**src/rtl/hazard_forward_unit.sv**
```systemverilog
// Tnew/Tuse hazard and forwarding controller: shadow scoreboard of in-flight
// destinations, D-stage stall, D/E operand forward selects and MDU busy window.
module hazard_forward_unit #(
    parameter int NSTAGE  = 3,
    parameter int AW      = 5,
    parameter int TW      = 3,
    parameter int MUL_LAT = 5,
    parameter int DIV_LAT = 10,
    localparam int SELW   = $clog2(NSTAGE + 1)
) (
    input  logic            clk,
    input  logic            reset,
    input  logic [AW-1:0]   d_rs,
    input  logic [AW-1:0]   d_rt,
    input  logic            d_rs_used,
    input  logic            d_rt_used,
    input  logic [TW-1:0]   d_rs_tuse,
    input  logic [TW-1:0]   d_rt_tuse,
    input  logic            d_wr_en,
    input  logic [AW-1:0]   d_wr_addr,
    input  logic [TW-1:0]   d_tnew,
    input  logic            d_mdu_use,
    input  logic            d_mdu_start,
    input  logic            d_mdu_is_div,
    output logic            stall,
    output logic [SELW-1:0] d_fwd_rs,
    output logic [SELW-1:0] d_fwd_rt,
    output logic [SELW-1:0] e_fwd_rs,
    output logic [SELW-1:0] e_fwd_rt,
    output logic            mdu_busy
);

    localparam int MAXLAT = (DIV_LAT > MUL_LAT) ? DIV_LAT : MUL_LAT;
    localparam int CW     = $clog2(MAXLAT + 1);

    // Scoreboard entry k shadows the destination of the instruction in stage k.
    logic          sb_valid [1:NSTAGE];
    logic [AW-1:0] sb_addr  [1:NSTAGE];
    logic [TW-1:0] sb_tnew  [1:NSTAGE];

    logic [AW-1:0] e_rs;
    logic [AW-1:0] e_rt;
    logic          e_rs_used;
    logic          e_rt_used;
    logic          e_mdu_start;
    logic          e_mdu_is_div;
    logic [CW-1:0] mdu_cnt;

    logic            rs_hit, rt_hit, e_rs_hit, e_rt_hit;
    logic [SELW-1:0] rs_sel, rt_sel, e_rs_sel, e_rt_sel;
    logic [TW-1:0]   rs_tnew, rt_tnew, e_rs_tnew, e_rt_tnew;
    logic            stall_rs, stall_rt, stall_mdu;

    always_ff @(posedge clk or negedge reset) begin
        if (!reset) begin
            for (int k = 1; k <= NSTAGE; k++) begin
                sb_valid[k] <= 1'b0;
                sb_addr[k]  <= '0;
                sb_tnew[k]  <= '0;
            end
            e_rs         <= '0;
            e_rt         <= '0;
            e_rs_used    <= 1'b0;
            e_rt_used    <= 1'b0;
            e_mdu_start  <= 1'b0;
            e_mdu_is_div <= 1'b0;
            mdu_cnt      <= '0;
        end else begin
            for (int k = 2; k <= NSTAGE; k++) begin
                sb_valid[k] <= sb_valid[k-1];
                sb_addr[k]  <= sb_addr[k-1];
                sb_tnew[k]  <= (sb_tnew[k-1] != '0) ? sb_tnew[k-1] - TW'(1) : '0;
            end
            if (stall) begin
                sb_valid[1]  <= 1'b0;
                sb_addr[1]   <= '0;
                sb_tnew[1]   <= '0;
                e_rs         <= '0;
                e_rt         <= '0;
                e_rs_used    <= 1'b0;
                e_rt_used    <= 1'b0;
                e_mdu_start  <= 1'b0;
                e_mdu_is_div <= 1'b0;
            end else begin
                sb_valid[1]  <= d_wr_en && (d_wr_addr != '0);
                sb_addr[1]   <= d_wr_addr;
                sb_tnew[1]   <= d_tnew;
                e_rs         <= d_rs;
                e_rt         <= d_rt;
                e_rs_used    <= d_rs_used;
                e_rt_used    <= d_rt_used;
                e_mdu_start  <= d_mdu_start;
                e_mdu_is_div <= d_mdu_is_div;
            end
            // The start sits in E for one cycle before the countdown begins.
            if (e_mdu_start)
                mdu_cnt <= e_mdu_is_div ? CW'(DIV_LAT) : CW'(MUL_LAT);
            else if (mdu_cnt != '0)
                mdu_cnt <= mdu_cnt - CW'(1);
        end
    end

    // Scan oldest to youngest so the youngest (lowest k) match wins.
    always_comb begin
        rs_hit    = 1'b0;
        rt_hit    = 1'b0;
        e_rs_hit  = 1'b0;
        e_rt_hit  = 1'b0;
        rs_sel    = '0;
        rt_sel    = '0;
        e_rs_sel  = '0;
        e_rt_sel  = '0;
        rs_tnew   = '0;
        rt_tnew   = '0;
        e_rs_tnew = '0;
        e_rt_tnew = '0;
        for (int k = NSTAGE; k >= 1; k--) begin
            if (sb_valid[k] && (sb_addr[k] == d_rs) && (d_rs != '0)) begin
                rs_hit  = 1'b1;
                rs_sel  = SELW'(k);
                rs_tnew = sb_tnew[k];
            end
            if (sb_valid[k] && (sb_addr[k] == d_rt) && (d_rt != '0)) begin
                rt_hit  = 1'b1;
                rt_sel  = SELW'(k);
                rt_tnew = sb_tnew[k];
            end
        end
        // Stage 1 holds the E instruction itself, so E only looks from stage 2.
        for (int k = NSTAGE; k >= 2; k--) begin
            if (sb_valid[k] && (sb_addr[k] == e_rs) && (e_rs != '0)) begin
                e_rs_hit  = 1'b1;
                e_rs_sel  = SELW'(k);
                e_rs_tnew = sb_tnew[k];
            end
            if (sb_valid[k] && (sb_addr[k] == e_rt) && (e_rt != '0)) begin
                e_rt_hit  = 1'b1;
                e_rt_sel  = SELW'(k);
                e_rt_tnew = sb_tnew[k];
            end
        end
    end

    always_comb begin
        d_fwd_rs  = (rs_hit && (rs_tnew == '0)) ? rs_sel : '0;
        d_fwd_rt  = (rt_hit && (rt_tnew == '0)) ? rt_sel : '0;
        e_fwd_rs  = (e_rs_hit && e_rs_used && (e_rs_tnew == '0)) ? e_rs_sel : '0;
        e_fwd_rt  = (e_rt_hit && e_rt_used && (e_rt_tnew == '0)) ? e_rt_sel : '0;
        mdu_busy  = (mdu_cnt != '0);
        stall_rs  = d_rs_used && rs_hit && (rs_tnew > d_rs_tuse);
        stall_rt  = d_rt_used && rt_hit && (rt_tnew > d_rt_tuse);
        stall_mdu = d_mdu_use && (mdu_busy || e_mdu_start);
        stall     = stall_rs || stall_rt || stall_mdu;
    end

endmodule

```
**config.mk**
```make
export PLATFORM = asap7
export DESIGN_NAME = hazard_forward_unit
export DESIGN_NICKNAME = d
export VERILOG_FILES = /design/src/rtl/hazard_forward_unit.sv
export SDC_FILE = /design/constraint.sdc
export NUM_CORES = 1
export LEC_CHECK = 0
export BUFFER_PORTS_ARGS = -buffer_cell BUFx2_ASAP7_75t_R
export CAP_MARGIN = 5
export CORE_MARGIN = 3
export CORE_UTILIZATION = 35
export CORNER = BC
export CTS_CLUSTER_DIAMETER = 30
export DETAILED_ROUTE_END_ITERATION = 8
export PLACE_DENSITY = 0.66
export SLEW_MARGIN = 15
export SYNTH_ARGS = -nofsm -noshare
export SYNTH_HDL_FRONTEND = slang
export SYNTH_SLANG_ARGS = --single-unit
```
**constraint.sdc**
```tcl
# times in ps, capacitances in fF
create_clock -name clk -period 290 [get_ports clk]
set_input_delay 29 -clock clk [delete_from_list [all_inputs] [get_ports clk]]
set_output_delay 29 -clock clk [all_outputs]
set_load 3 [all_outputs]
```
**asap7_excerpts/config.mk**
```make
# Some lines of asap7/config.mk
# A value set with ?= is a default, which the design's own settings replace.
export DONT_USE_CELLS          = *x1p*_ASAP7* *xp*_ASAP7*
export DONT_USE_CELLS          += SDF* ICG*
export IO_PLACER_H             ?= M4
export IO_PLACER_V             ?= M5
export PLACE_DENSITY ?= 0.60
export MIN_ROUTING_LAYER       ?= M2
export MIN_CLK_ROUTING_LAYER   ?= M4
export MAX_ROUTING_LAYER       ?= M7
```
**asap7_excerpts/tech.lef**
```lef
# Some lines of asap7/lef/asap7_tech_1x_201209.lef
LAYER M2
  TYPE ROUTING ;
  DIRECTION HORIZONTAL ;
  WIDTH 0.018 ;
  PITCH 0.045 0.036 ;
END M2
LAYER M3
  TYPE ROUTING ;
  DIRECTION VERTICAL ;
  PITCH 0.036 ;
  WIDTH 0.018 ;
END M3
LAYER M4
  TYPE ROUTING ;
  DIRECTION HORIZONTAL ;
  PITCH 0.048 ;
  WIDTH 0.024 ;
END M4
LAYER M5
  TYPE ROUTING ;
  DIRECTION VERTICAL ;
  PITCH 0.048 ;
  WIDTH 0.024 ;
END M5
LAYER M6
  TYPE ROUTING ;
  DIRECTION HORIZONTAL ;
  PITCH 0.064 ;
  WIDTH 0.032 ;
END M6
LAYER M7
  TYPE ROUTING ;
  DIRECTION VERTICAL ;
  PITCH 0.064 ;
  WIDTH 0.032 ;
  TYPE ROUTING ;
  DIRECTION VERTICAL ;
END M7
# Some lines of asap7/lef/asap7sc7p5t_28_R_1x_220121a.lef
SITE asap7sc7p5t
  CLASS CORE ;
  SIZE 0.054 BY 0.270 ;
END asap7sc7p5t
```
**asap7_excerpts/setRC.tcl**
```tcl
# Some lines of asap7/setRC.tcl
# Resistance in kohm and capacitance in fF, per um of wire. Final timing uses extracted values instead.
set_layer_rc -layer M2 -resistance 4.62311E-02 -capacitance 1.84542E-01
set_layer_rc -layer M3 -resistance 3.63251E-02 -capacitance 1.53955E-01
set_layer_rc -layer M4 -resistance 2.03083E-02 -capacitance 1.89434E-01
set_layer_rc -layer M5 -resistance 1.93005E-02 -capacitance 1.71593E-01
set_layer_rc -layer M6 -resistance 1.18619E-02 -capacitance 1.76146E-01
set_layer_rc -layer M7 -resistance 1.25311E-02 -capacitance 1.47030E-01
set_wire_rc -signal -resistance 3.23151E-02 -capacitance 1.73323E-01
set_wire_rc -clock -resistance 5.13971E-02 -capacitance 1.44549E-01
```
**asap7_excerpts/cells.lib**
```liberty
/* Parts of the Liberty data used for synthesis and timing (excerpt, values as in the source). It
   holds, for a selection of cell families, the type with the most instances after synthesis of the
   first run. Some cells of the worst setup path after synthesis of the first run are included.
   Delay tables are given for some arcs of that path. Units and nominal conditions, the same in each
   file, are given once. Other cells, attributes and tables are omitted. */
/* asap7/lib/NLDM/asap7sc7p5t_INVBUF_RVT_FF_nldm_220122.lib.gz */
library (asap7sc7p5t_INVBUF_RVT_FF_nldm_211120) {
  delay_model : table_lookup;
  capacitive_load_unit (1,ff);
  leakage_power_unit : "1pW";
  time_unit : "1ps";
  voltage_unit : "1V";
  nom_temperature : 0;
  nom_voltage : 0.77;
  operating_conditions (PVT_0P77V_0C) {
    process : 1;
    temperature : 0;
    voltage : 0.77;
  }
  cell (INVx1_ASAP7_75t_R) {
    area : 0.04374;
    leakage_power () {
      value : 32.6162;
    }
    pin (Y) {
      direction : output;
      function : "!A";
    }
    pin (A) {
      direction : input;
      capacitance : 0.683716;
      rise_capacitance : 0.683678;
      fall_capacitance : 0.683716;
    }
  }
}
/* asap7/lib/NLDM/asap7sc7p5t_SIMPLE_RVT_FF_nldm_211120.lib.gz */
library (asap7sc7p5t_SIMPLE_RVT_FF_nldm_250407) {
  lu_table_template (delay_template_7x7) {
    variable_1 : input_net_transition;
    variable_2 : total_output_net_capacitance;
  }
  cell (AND4x2_ASAP7_75t_R) {
    area : 0.11664;
    cell_leakage_power : 82.5272;
    leakage_power () {
      value : 82.5272;
    }
    pin (Y) {
      direction : output;
      function : "(A * B * C * D)";
    }
    pin (A) {
      direction : input;
      capacitance : 0.656848;
      rise_capacitance : 0.655768;
      fall_capacitance : 0.656848;
    }
    pin (B) {
      direction : input;
      capacitance : 0.613642;
      rise_capacitance : 0.613642;
      fall_capacitance : 0.602716;
    }
    pin (C) {
      direction : input;
      capacitance : 0.611367;
      rise_capacitance : 0.611367;
      fall_capacitance : 0.600087;
    }
    pin (D) {
      direction : input;
      capacitance : 0.629098;
      rise_capacitance : 0.629098;
      fall_capacitance : 0.616871;
    }
  }
  cell (AND5x1_ASAP7_75t_R) {
    area : 0.11664;
    pin (Y) {
      direction : output;
      function : "(A * B * C * D * E)";
      timing () {
        related_pin : "C";
        timing_sense : positive_unate;
        timing_type : combinational;
        cell_rise (delay_template_7x7) {
          index_1 ("5, 10, 20, 40, 80, 160, 320");
          index_2 ("5.76, 11.52, 23.04, 46.08, 92.16, 184.32, 368.64");
          values ( \
            "42.0192, 57.9313, 88.3999, 148.833, 269.489, 510.75, 993.306", \
            "42.8791, 58.7997, 89.2705, 149.676, 270.37, 511.614, 994.171", \
            "44.4403, 60.3535, 90.8422, 151.249, 271.946, 513.191, 995.749", \
            "47.2935, 63.2605, 93.7601, 154.182, 274.875, 516.116, 998.684", \
            "51.4765, 67.6837, 98.357, 158.784, 279.461, 520.728, 1003.24", \
            "57.4804, 73.706, 104.501, 165.255, 285.93, 527.17, 1009.67", \
            "65.9414, 82.4223, 113.256, 173.961, 295.052, 536.36, 1018.71" \
          );
        }
      }
    }
    pin (A) {
      direction : input;
      capacitance : 0.565781;
      rise_capacitance : 0.563914;
      fall_capacitance : 0.565781;
    }
    pin (B) {
      direction : input;
      capacitance : 0.521039;
      rise_capacitance : 0.521039;
      fall_capacitance : 0.510908;
    }
    pin (C) {
      direction : input;
      capacitance : 0.519626;
      rise_capacitance : 0.519626;
      fall_capacitance : 0.508592;
    }
    pin (D) {
      direction : input;
      capacitance : 0.519304;
      rise_capacitance : 0.519304;
      fall_capacitance : 0.507665;
    }
    pin (E) {
      direction : input;
      capacitance : 0.560405;
      rise_capacitance : 0.560405;
      fall_capacitance : 0.547897;
    }
  }
  cell (NAND2x1_ASAP7_75t_R) {
    area : 0.08748;
    cell_leakage_power : 73.0228;
    leakage_power () {
      value : 73.0228;
    }
    pin (Y) {
      direction : output;
      function : "(!A) + (!B)";
    }
    pin (A) {
      direction : input;
      capacitance : 1.07898;
      rise_capacitance : 1.07898;
      fall_capacitance : 1.04531;
    }
    pin (B) {
      direction : input;
      capacitance : 1.08055;
      rise_capacitance : 1.07894;
      fall_capacitance : 1.08055;
    }
  }
  cell (XOR2x2_ASAP7_75t_R) {
    area : 0.16038;
    cell_leakage_power : 157.72;
    leakage_power () {
      value : 157.72;
    }
    pin (Y) {
      direction : output;
      function : "(A * !B) + (!A * B)";
    }
    pin (A) {
      direction : input;
      capacitance : 0.995826;
      rise_capacitance : 0.918719;
      fall_capacitance : 0.995826;
    }
    pin (B) {
      direction : input;
      capacitance : 1.08174;
      rise_capacitance : 1.08174;
      fall_capacitance : 1.0752;
    }
  }
}
/* asap7/lib/NLDM/asap7sc7p5t_SEQ_RVT_FF_nldm_220123.lib */
library (asap7sc7p5t_SEQ_RVT_FF_nldm_220123) {
  lu_table_template (delay_template_7x7) {
    variable_1 : input_net_transition;
    variable_2 : total_output_net_capacitance;
  }
  cell (DFFASRHQNx1_ASAP7_75t_R) {
    area : 0.37908;
    leakage_power () {
      value : 190.671;
    }
    pin (QN) {
      direction : output;
      function : "IQN";
      timing () {
        related_pin : "CLK";
        timing_sense : non_unate;
        timing_type : rising_edge;
        cell_rise (delay_template_7x7) {
          index_1 ("5, 10, 20, 40, 80, 160, 320");
          index_2 ("0.72, 1.44, 2.88, 5.76, 11.52, 23.04, 46.08");
          values ( \
            "36.9439, 40.4758, 46.3054, 55.9834, 72.4464, 103.23, 163.707", \
            "38.459, 42.001, 47.8334, 57.5094, 74.0094, 104.727, 165.441", \
            "41.1668, 44.7092, 50.5411, 60.2201, 76.7139, 107.432, 168.159", \
            "45.1073, 48.6359, 54.4694, 64.1477, 80.6348, 111.372, 172.001", \
            "50.24, 53.786, 59.6159, 69.2883, 85.7843, 116.456, 177.253", \
            "56.9003, 60.432, 66.263, 75.9417, 92.3965, 123.158, 183.723", \
            "64.9872, 68.507, 74.3301, 83.9773, 100.474, 131.281, 191.669" \
          );
        }
      }
    }
    pin (CLK) {
      direction : input;
      capacitance : 0.503152;
      rise_capacitance : 0.503152;
      fall_capacitance : 0.502958;
    }
    pin (D) {
      direction : input;
      capacitance : 0.623429;
      rise_capacitance : 0.623429;
      fall_capacitance : 0.620511;
    }
    pin (RESETN) {
      direction : input;
      capacitance : 0.802909;
      rise_capacitance : 0.802909;
      fall_capacitance : 0.800303;
    }
    pin (SETN) {
      direction : input;
      capacitance : 1.16446;
      rise_capacitance : 1.16211;
      fall_capacitance : 1.16446;
    }
    ff (IQN,IQNN) {
      clear : "!SETN";
      clocked_on : "CLK";
      next_state : "!D";
      preset : "!RESETN";
    }
  }
}
```
* Cells and area after synthesis of the first run, for the excerpt's cell types
** Cells by type
- XOR2x2 :: number 49, area of all instances 7.859 um^2
- DFFASRHQNx1 :: number 45, area of all instances 17.059 um^2
- INVx1 :: number 29, area of all instances 1.268 um^2
- AND4x2 :: number 23, area of all instances 2.683 um^2
- NAND2x1 :: number 10, area of all instances 0.875 um^2
- AND5x1 :: number 6, area of all instances 0.700 um^2
- other types (27) :: number 111, area of all instances 12.087 um^2
- all cells :: number 273, area of all instances 42.530 um^2

* Cell delays on the worst setup path before layout of the first run
OpenSTA, ideal clock, no wires.
** Start of the path
- Kind :: reg2out
- Clock arrival at the launching flip-flop :: 0.0 ps
** Arcs
- DFFASRHQNx1 :: timing arc CLK -> QN, edges rise -> rise, input slew 0.0 ps, output load 5.01 fF, cell delay 51.9 ps
- XOR2x2 :: timing arc B -> Y, edges rise -> rise, input slew 39.6 ps, output load 1.03 fF, cell delay 31.9 ps
- AND5x2 :: timing arc E -> Y, edges rise -> rise, input slew 8.3 ps, output load 6.18 fF, cell delay 37.1 ps
- AO32x2 :: timing arc A3 -> Y, edges rise -> rise, input slew 25.9 ps, output load 3.99 fF, cell delay 28.5 ps
- AND5x1 :: timing arc C -> Y, edges rise -> rise, input slew 18.7 ps, output load 1.06 fF, cell delay 31.3 ps
- AOI211x1 :: timing arc C -> Y, edges rise -> fall, input slew 14.5 ps, output load 0.53 fF, cell delay 7.6 ps
- AO221x2 :: timing arc B2 -> Y, edges fall -> fall, input slew 16.7 ps, output load 4.98 fF, cell delay 33.7 ps
- BUFx6f :: timing arc A -> Y, edges fall -> fall, input slew 19.2 ps, output load 6.85 fF, cell delay 18.4 ps
- NAND3x1 :: timing arc A -> Y, edges fall -> rise, input slew 9.5 ps, output load 3.00 fF, cell delay 15.1 ps
** At the end point
- Arrival :: 255.5 ps
- Required time :: 261.0 ps
- Setup slack :: 5.5 ps

==> results of run 1 <==
==> per-layer routing <==
layer,GRT usage (%),wire length [um],vias to the layer above
M1,-,-,1213
M2,9.450,385,1735
M3,8.099,483,206
M4,2.392,151,21
M5,1.035,27,0
M6,0,0,0
M7,0,0,-
==> synthesized netlist by cell type <==
library cell | number | share of area (%)
OR5x1 | 5 | 1.4
AO22x1 | 2 | 0.62
AND5x2 | 1 | 0.69
OR3x1 | 5 | 1.0
AOI21x1 | 5 | 1.4
AO32x2 | 1 | 0.31
AOI211x1 | 3 | 1.2
OA21x2 | 8 | 1.9
BUFx6f | 2 | 0.69
AND2x2 | 8 | 1.6
OAI22x1 | 1 | 0.34
XOR2x2 | 49 | 18
AND5x1 | 6 | 1.6
OR4x1 | 7 | 1.7
INVx1 | 29 | 3.0
AO21x1 | 8 | 1.6
AND4x1 | 9 | 2.2
NOR2x1 | 5 | 1.0
OA22x2 | 1 | 0.34
AND4x2 | 23 | 6.3
AO211x2 | 1 | 0.55
NAND2x1 | 10 | 2.1
NAND3x1 | 4 | 1.5
AO221x1 | 2 | 0.69
OR2x2 | 2 | 0.41
AND2x6 | 1 | 0.41
AOI221x1 | 1 | 0.48
OAI21x1 | 6 | 1.6
TIEHIx1 | 1 | 0.10
BUFx2 | 4 | 0.69
AO221x2 | 1 | 0.38
DFFASRHQNx1 | 45 | 40
AND3x1 | 17 | 3.5
==> layout make-up <==
class	count	share of cell area, %
clock buffers	6	1.241
clock inverters	2	0.2905
repair buffers	94	13.89
multi-input cells	192	43.70
tie cells	45	3.565
well taps	78	4.119
inverters	29	2.297
flip-flops and latches	45	30.90
==> worst paths after layout <==
kind,startpoint,end,cells past startpoint
max in group asynchronous,reset,sb_valid[1],1
min in group asynchronous,reset,e_rs_used,1
max,sb_addr[0],stall,8
min,d_rs[1],e_rs[1],2
max reg2reg,sb_addr[6],sb_valid[2],9
min reg2reg,sb_valid[2],sb_valid[1],1
==> metrics by stage <==
| step | cell area [um2] | TNS [ps] | utilization [%] | hold WS [ps] |
|---|---|---|---|---|
| 2_1_floorplan | 44.45 | 0 | - | 12.10 |
| 3_3_place_gp | 50.51 | 0 | 43.75 | 37.76 |
| 3_5_place_dp | 50.51 | 0 | 43.75 | 39.09 |
| 4_1_cts | 54.21 | -58.46 | 46.96 | 0.6243 |
| 5_1_grt | 55.21 | -90.70 | 47.83 | 0.9830 |
| 6_report | 55.21 | -45.71 | 47.83 | 1.514 |
==> power breakdown <==
group | total [mW] | leakage (nW) | internal, mW | switching, mW
registers | 0.287 | 5.00 | 0.236 | 0.0511
clock network | 0.141 | 0.647 | 0.0610 | 0.0804
logic | 0.324 | 26.4 | 0.194 | 0.129
==> repair_timing <==
| action | 4_1_cts | 5_1_grt |
|---|---|---|
| hold endpoints to repair | 14 | 2 |
| pin swaps | 13 | 19 |
| resized for setup | 8 | 12 |
| hold buffers | 14 | 2 |
| setup buffers | 19 | 4 |
| setup endpoints to repair | 5 | 28 |
==> cells by family after synthesis <==
| kind of cell | Yosys count |
|---|---|
| compound gates | 40 |
| buf+inv | 35 |
| other cells | 1 |
| simple gates | 103 |
| flops | 45 |
| xor+xnor | 49 |
==> worst max-delay path: stages (launching register included) <==
cell,delay (ps)
DFFASRHQNx1,57
XOR2x2,31
AND4x1,23
AO32x2,29
AND5x1,32
AOI211x1,8
AO221x2,29
NAND3x1,10
BUFx3,17
==> state kept, by name (all words and copies together) (netlist names) <==
signal and flops:
sb_tnew 9, e_rs 5, e_mdu_start 1, e_mdu_is_div 1
e_rt_used 1, sb_addr 15, e_rs_used 1, mdu_cnt 4
e_rt 5, sb_valid 3
==> cell usage in the layout (no fill, tap or decap), types with 8 or more instances in the layout <==
master and n:
NAND2x1 9, BUFx3 38, AND3x1 15, AND4x2 25, XOR2x2 49, OA21x2 8, TIEHIx1 45, DFFASRHQNx1 45
BUFx2 52, AO21x1 8, INVx1 29
==> results.json, run 1 <==
{
  "wire_per_inst_um": 2.130,
  "setup_viol_count_final": 4,
  "hpwl_um": 816.3,
  "ys_types": 33,
  "fin_crit_sh_pct": 107.7,
  "cts_root_buffer": "BUFx4",
  "regArea_um2": 17.06,
  "vias": 3175,
  "clock_sinks": 45,
  "p_per_area_nw_per_um2": 13620,
  "fin_ws_ps": -22.20,
  "ys_ff_latch": 45,
  "antenna_left": 0,
  "p_leak_nw": 32.04,
  "grt_max_degree": 46,
  "slew_headroom_pct": 51.94,
  "hold_viol": 0,
  "seq_area_frac_synth_pct": 40.11,
  "initial_core_util_pct": 36.84,
  "core_um2": 115.4,
  "cap_violations": 0,
  "preCtsSetupSlack_ps": 6.646,
  "clk_latency_ps": 44,
  "synth_comb_area_leader": "simple AND/OR/NAND/NOR gates",
  "cts_tree": "built",
  "critPathKind": "flop to primary output",
  "r2r_slack_ps": 8,
  "p_total_mw": 0.7519,
  "cts_buffers": 5,
  "via_per_inst": 6.466,
  "pin_count": 42,
  "ys_warn_count": 1,
  "synth_compound_area_share_pct": 11.52,
  "syn-cell-area_um2": 42.53,
  "path_clk_slew_ps": 21,
  "diodes": 0,
  "drt_wl_total_um": 1046,
  "rsz0062_at_grt": "true",
  "rows": 39,
  "overflow": 0,
  "synth_fa_ha_area_share_pct": 0,
  "area_growth_pct": 29.82,
  "instances_no_fill": 491,
  "status": "finished with violations",
  "startpoint_type": "flop",
  "fin_crit_ps": 312.2,
  "fmax_mhz": 3203,
  "peakVddDrop_uv": 4848,
  "routabilityCongestion": 0.5484,
  "synth_xor_area_share_pct": 18.48,
  "syn_inst": 273,
  "synth_simple_gate_area_share_pct": 25.44,
  "failed_checks": "setup timing",
  "drive_above_1_share_pct": 49.39,
  "drtPass1Iterations": 4,
  "clockBufferDepth": 2,
  "fillers": 575,
  "arrival_ps": 283,
  "placedCellCount": 445,
  "multi_input_area_um2": 24.13,
  "cp.required_ps": 261,
  "drtIter0Drc": 125,
  "htree_num_levels": 2,
  "die-area_um2": 289.8,
  "io_buffers": 41,
  "hold_class": "input port to flop",
  "grt_usage_pct": 4.294,
  "die_h_um": 17.02,
  "grt_pass1_vias": 2973,
  "syn-mean-instance-area_um2": 0.1558,
  "route.detailed.drc": 0,
  "final_net_count": 444,
  "fp.dieW_um": 17.02,
  "drv_slew": 0,
  "skew_ps": 2.606,
  "cp_max_fo": 6,
  "worstSetupEndpointType": "primary output",
  "grt_pass1_wl_um": 1562,
  "worst_pin_slew_ps": 153.8
}
(Power assumes the default switching activity.)
==> run 2: changes to the inputs <==
==> constraint.sdc (replaced) <==
# times in ps, capacitances in fF
create_clock -name clk -period 290 [get_ports clk]
set_input_delay 29 -clock clk [delete_from_list [all_inputs] [get_ports clk]]
set_output_delay 29 -clock clk [all_outputs]
set_load 5 [all_outputs]
==> run 2 against run 1 <==
- the run still ends with setup timing unresolved
- combinational power grew 6.8%
- sequential power about the same
- flip-flop and latch count did not move
- core utilization grew 0.29 points
- clock power is 6% higher
- count of clock-buffer cells in the layout unchanged
- global-route usage is 0.10 points higher
- design area grew 0.61%
- setup slack worse by 4.8 ps
- cell count decreased by 0.41%
- fmax shrank 1.5%
- die area did not move
- highest routed layer unchanged
==> results.json, run 2 (synthesis gave the netlist of run 1 again) <==
{
  "cts_buffers": 5,
  "worst_pin_slew_ps": 150.8,
  "grt_usage_pct": 4.397,
  "placedCellCount": 446,
  "timing.rr.end": "e_rs[0]",
  "instances_no_fill": 489,
  "drive_above_1_share_pct": 49.15,
  "reg2reg_depth": 11,
  "hold_viol": 0,
  "hp-start": "d_rs[3]",
  "die_h_um": 17.02,
  "cp_max_fo": 6,
  "use_m3_pct": 8.605,
  "core_um2": 115.4,
  "drt_wl_total_um": 1085,
  "fin_ws_ps": -26.97,
  "antenna_left": 0,
  "fin_crit_sh_pct": 109.3,
  "grt-busiest-layer": "M2",
  "die-area_um2": 289.8,
  "fmax_mhz": 3155,
  "top_register": "sb_addr",
  "via_per_inst": 6.575,
  "route.m3.wl_um": 503,
  "area_growth_pct": 30.61,
  "m2Wirelength_um": 408,
  "overflow": 0,
  "cap_violations": 0,
  "cts_tree": "built",
  "htree_num_levels": 2,
  "cts_root_buffer": "BUFx4",
  "initial_core_util_pct": 36.84,
  "grt_max_degree": 46,
  "p_leak_nw": 32.47,
  "rows": 39,
  "biggestRegsByFlops": "sb_addr (15), sb_tnew (9)",
  "arrival_ps": 288,
  "largest_reg_flops": 15,
  "vias": 3215,
  "critPathKind": "flop to primary output",
  "final_common_cell": "XOR2x2",
  "clockBufferDepth": 2,
  "grt_pass1_vias": 3066,
  "min_to": "e_rs[3]",
  "peakVddDrop_uv": 4428,
  "diodes": 0,
  "failed_checks": "setup timing",
  "worstSetupEndpointType": "primary output",
  "fin_crit_ps": 317.0,
  "r2r_slack_ps": -2,
  "clk_latency_ps": 44,
  "r2r-start": "sb_addr[6]",
  "p_per_area_nw_per_um2": 14060,
  "startpoint_type": "flop",
  "route.detailed.drc": 0,
  "setup_viol_count_final": 8,
  "wl_m4_um": 147,
  "rsz0062_at_grt": "true",
  "fp.dieW_um": 17.02,
  "cp.required_ps": 261,
  "m2_usage_pct": 9.554,
  "m4_usage_pct": 2.365,
  "hold_class": "input port to flop",
  "slew_headroom_pct": 52.86,
  "drtIter0Drc": 111,
  "hpwl_um": 840.7,
  "clock_sinks": 45,
  "drtPass1Iterations": 4,
  "wire_per_inst_um": 2.219,
  "p_total_mw": 0.7810,
  "pin_count": 42,
  "skew_ps": 3.153,
  "path_clk_slew_ps": 22,
  "io_buffers": 41,
  "routabilityCongestion": 0.5824,
  "hold_depth": 2,
  "final_net_count": 442,
  "status": "finished with violations",
  "mostFrequentLayoutCells": "XOR2x2 (49), BUFx2 (47), DFFASRHQNx1 (45), TIEHIx1 (45), BUFx3 (38)",
  "grt_pass1_wl_um": 1621,
  "drv_slew": 0
}
-- run 2: cell types whose count changed in the layout (fill, tap and decap cells not counted), sizes merged --
cell  before  now
BUF      100   98
-- run 2: how the worst max path moves through the flow --
stage	startpoint	end	slack [ps]	depth (start not counted)
after floorplan	sb_addr[6]	stall	0.03	8
after global placement	d_rt[3]	stall	11	10
after detailed placement	d_rt[3]	stall	9	10
after CTS	sb_addr[5]	stall	-29	8
after global routing	sb_addr[5]	stall	-35	8
final	sb_addr[5]	stall	-27	8
-- run 2: per-layer routing --
layer	vias up	share of wire, %
M5	0	2.3
M7	-	0
M3	182	46
M2	1802	38
M6	0	0
M1	1209	-
M4	22	14
-- run 2: critical path, stage by stage, from the launching register on --
cell,delay (ps)
DFFASRHQNx1,54
XOR2x2,31
AND5x2,27
AO32x2,28
AND5x1,32
OAI22x1,10
AO221x2,27
NAND3x1,13
BUFx3,19
-- run 2: through the flow --
stage               TNS [ps]  utilization (%)  setup slack (ps)  hold WS [ps]  cell area, um2
floorplan                  0                -           0.02701         12.10           44.45
global placement           0            43.93             10.58         38.16           50.71
detailed placement         0            43.93             8.950         38.27           50.71
CTS                   -71.24            46.51            -29.35        0.1145           53.68
global route          -214.7            48.12            -34.72        0.2508           55.55
finish                -69.48            48.12            -26.97        0.4494           55.55
-- run 2: repair_timing --
action,in CTS,in global routing
cloned,0,3
pin swaps,13,30
gates resized for setup,8,18
hold buffers,15,0
hold endpoints to repair,15,0
setup buffers,10,9
endpoints found under the setup margin,5,28
-- run 2: power breakdown --
part,internal [mW],switching (mW)
Combinational,0.207,0.139
Sequential,0.236,0.0510
Clock,0.0684,0.0801
Total,0.511,0.270
-- run 2: final cells by class --
type / instances / area (um2)
sequential: 45 / 17.06
clock buffer: 6 / 0.7436
multi-input combinational: 192 / 24.09
tap: 78 / 2.274
tie: 45 / 1.968
fill: 599 / 59.88
clock inverter: 2 / 0.1458
inverter: 29 / 1.268
timing repair buffer: 92 / 8.004
==> run 3: changes to the inputs <==
--- a/config.mk
+++ b/config.mk
@@ -13,7 +13,8 @@
 export CTS_CLUSTER_DIAMETER = 30
 export DETAILED_ROUTE_END_ITERATION = 8
 export PLACE_DENSITY = 0.66
-export SLEW_MARGIN = 15
+export SETUP_SLACK_MARGIN = 2.0
+export SLEW_MARGIN = 25
 export SYNTH_ARGS = -nofsm -noshare
 export SYNTH_HDL_FRONTEND = slang
 export SYNTH_SLANG_ARGS = --single-unit
==> run 3 against run 2 <==
- the flow still finishes with violations (setup timing)
- clock skew grew 0.53 ps
- cell count grew 1.4%
- critical path depth is the same
- global-route usage is essentially flat
- hold slack gained 0.93 ps
- highest routed layer unchanged
==> results.json, run 3 (synthesis gave the netlist of run 1 again) <==
{
  "status": "finished with violations",
  "failed_checks": "setup timing",
  "placedCellCount": 449,
  "drt_wl_total_um": 1086,
  "cap_violations": 0,
  "clock_sinks": 45,
  "initial_core_util_pct": 36.84,
  "p_leak_nw": 34.54,
  "setup_viol_count_final": 26,
  "biggestRegsByFlops": "sb_addr (15), sb_tnew (9)",
  "hold_viol": 0,
  "area_growth_pct": 33.49,
  "fin_crit_sh_pct": 107.7,
  "path_clk_slew_ps": 22,
  "fillers": 596,
  "diodes": 0,
  "grt_pass1_vias": 3011,
  "mostFrequentLayoutCells": "XOR2x2 (49), BUFx2 (49), DFFASRHQNx1 (45), TIEHIx1 (45), BUFx3 (39)",
  "route.detailed.drc": 0,
  "timing.hold.ws_ps": 1.382,
  "htree_num_levels": 2,
  "antenna_left": 0,
  "via_per_inst": 6.558,
  "cp.required_ps": 261,
  "drtPass1Iterations": 4,
  "grt_max_degree": 46,
  "clockBufferDepth": 2,
  "p_per_area_nw_per_um2": 13340,
  "core_um2": 115.4,
  "grt_usage_pct": 4.414,
  "grt_pass1_wl_um": 1612,
  "drv_slew": 0,
  "instances_no_fill": 496,
  "drive_above_1_share_pct": 50.48,
  "clk_latency_ps": 44,
  "die_h_um": 17.02,
  "rsz0062_at_grt": "true",
  "cts_tree": "built",
  "fin_ws_ps": -22.34,
  "fmax_mhz": 3202,
  "overflow": 0,
  "preCtsSetupSlack_ps": -0.1904,
  "startpoint_type": "flop",
  "largest_reg_flops": 15,
  "cts_root_buffer": "BUFx4",
  "cts_buffers": 5,
  "vias": 3253,
  "utilization_pct": 49.19,
  "worstSetupEndpointType": "primary output",
  "worst_pin_slew_ps": 150.8,
  "top_register": "sb_addr",
  "critPathKind": "flop to primary output",
  "peakVddDrop_uv": 4755,
  "skew_ps": 3.686,
  "hold_class": "input port to flop",
  "tns_ps": -123.8,
  "routabilityCongestion": 0.5955,
  "arrival_ps": 283,
  "drtIter0Drc": 93,
  "cp_max_fo": 5,
  "wire_per_inst_um": 2.190,
  "hpwl_um": 837.3,
  "fin_crit_ps": 312.3,
  "io_buffers": 41,
  "slew_headroom_pct": 52.88,
  "pin_count": 42,
  "fp.dieW_um": 17.02,
  "postLayoutCellArea_um2": 56.77,
  "die-area_um2": 289.8,
  "p_total_mw": 0.7575,
  "rows": 39,
  "final_net_count": 449,
  "dpl_cell_area_um2": 51.10
}
## run 3: cell types whose count changed in the layout (fill, tap and decap cells not counted), sizes merged
cell,change
BUF,+6
INV,+1
## run 3: final cells by class
cell class                      count  area (um2)  area share, %
Inverter                           29       1.268          2.234
Clock inverter                      3      0.2624         0.4622
Timing Repair Buffer               99       8.821          15.54
Clock buffer                        5      0.5103         0.8988
Sequential cell                    45       17.06          30.05
Tap cell                           78       2.274          4.006
Tie cell                           45       1.968          3.467
Multi-Input combinational cell    192       24.61          43.35
## run 3: repair_timing
| action | 4_1_cts | 5_1_grt |
|---|---|---|
| setup buffers | 9 | 14 |
| hold buffers | 16 | 1 |
| hold endpoints to repair | 16 | 1 |
| resized for setup | 22 | 19 |
| gates cloned | 0 | 2 |
| pin swaps | 16 | 34 |
| endpoints found under the setup margin | 6 | 32 |
## run 3: worst max-delay path, cell delays in order (launching register included)
cell and delay (ps):
DFFASRHQNx1 51, XOR2x2 29, AND5x2 33, AO32x2 27, AND5x1 29, AOI211x1 8
AO221x2 32, NAND3x2 12, BUFx6f 16
## run 3: path summary, 6_finish.rpt
check	slack, ps	cells past startpoint	start	to
worst max-delay path	-22	8	sb_addr[7]	stall
worst min-delay path	1	2	d_rs[0]	e_rs[0]
worst max register to register	-4	12	sb_addr[8]	e_rs[1]
worst min register to register	39	1	sb_valid[2]	sb_valid[1]
max in group asynchronous	250	1	reset	sb_valid[1]
min in group asynchronous	9	1	reset	e_rs[0]
## run 3: routing by layer
layer	vias up	track usage [%]	wire length, um
M4	18	2.324	131
M3	194	8.553	513
M6	0	0	0
M2	1820	9.511	407
M5	0	1.132	34
M7	-	0	0
M1	1221	-	-
## run 3: where the power goes
| group | internal (mW) | total [mW] | switching (mW) |
|---|---|---|---|
| Sequential | 0.236 | 0.288 | 0.0527 |
| Clock | 0.0486 | 0.134 | 0.0851 |
| Combinational | 0.200 | 0.335 | 0.135 |
| Total | 0.484 | 0.758 | 0.273 |
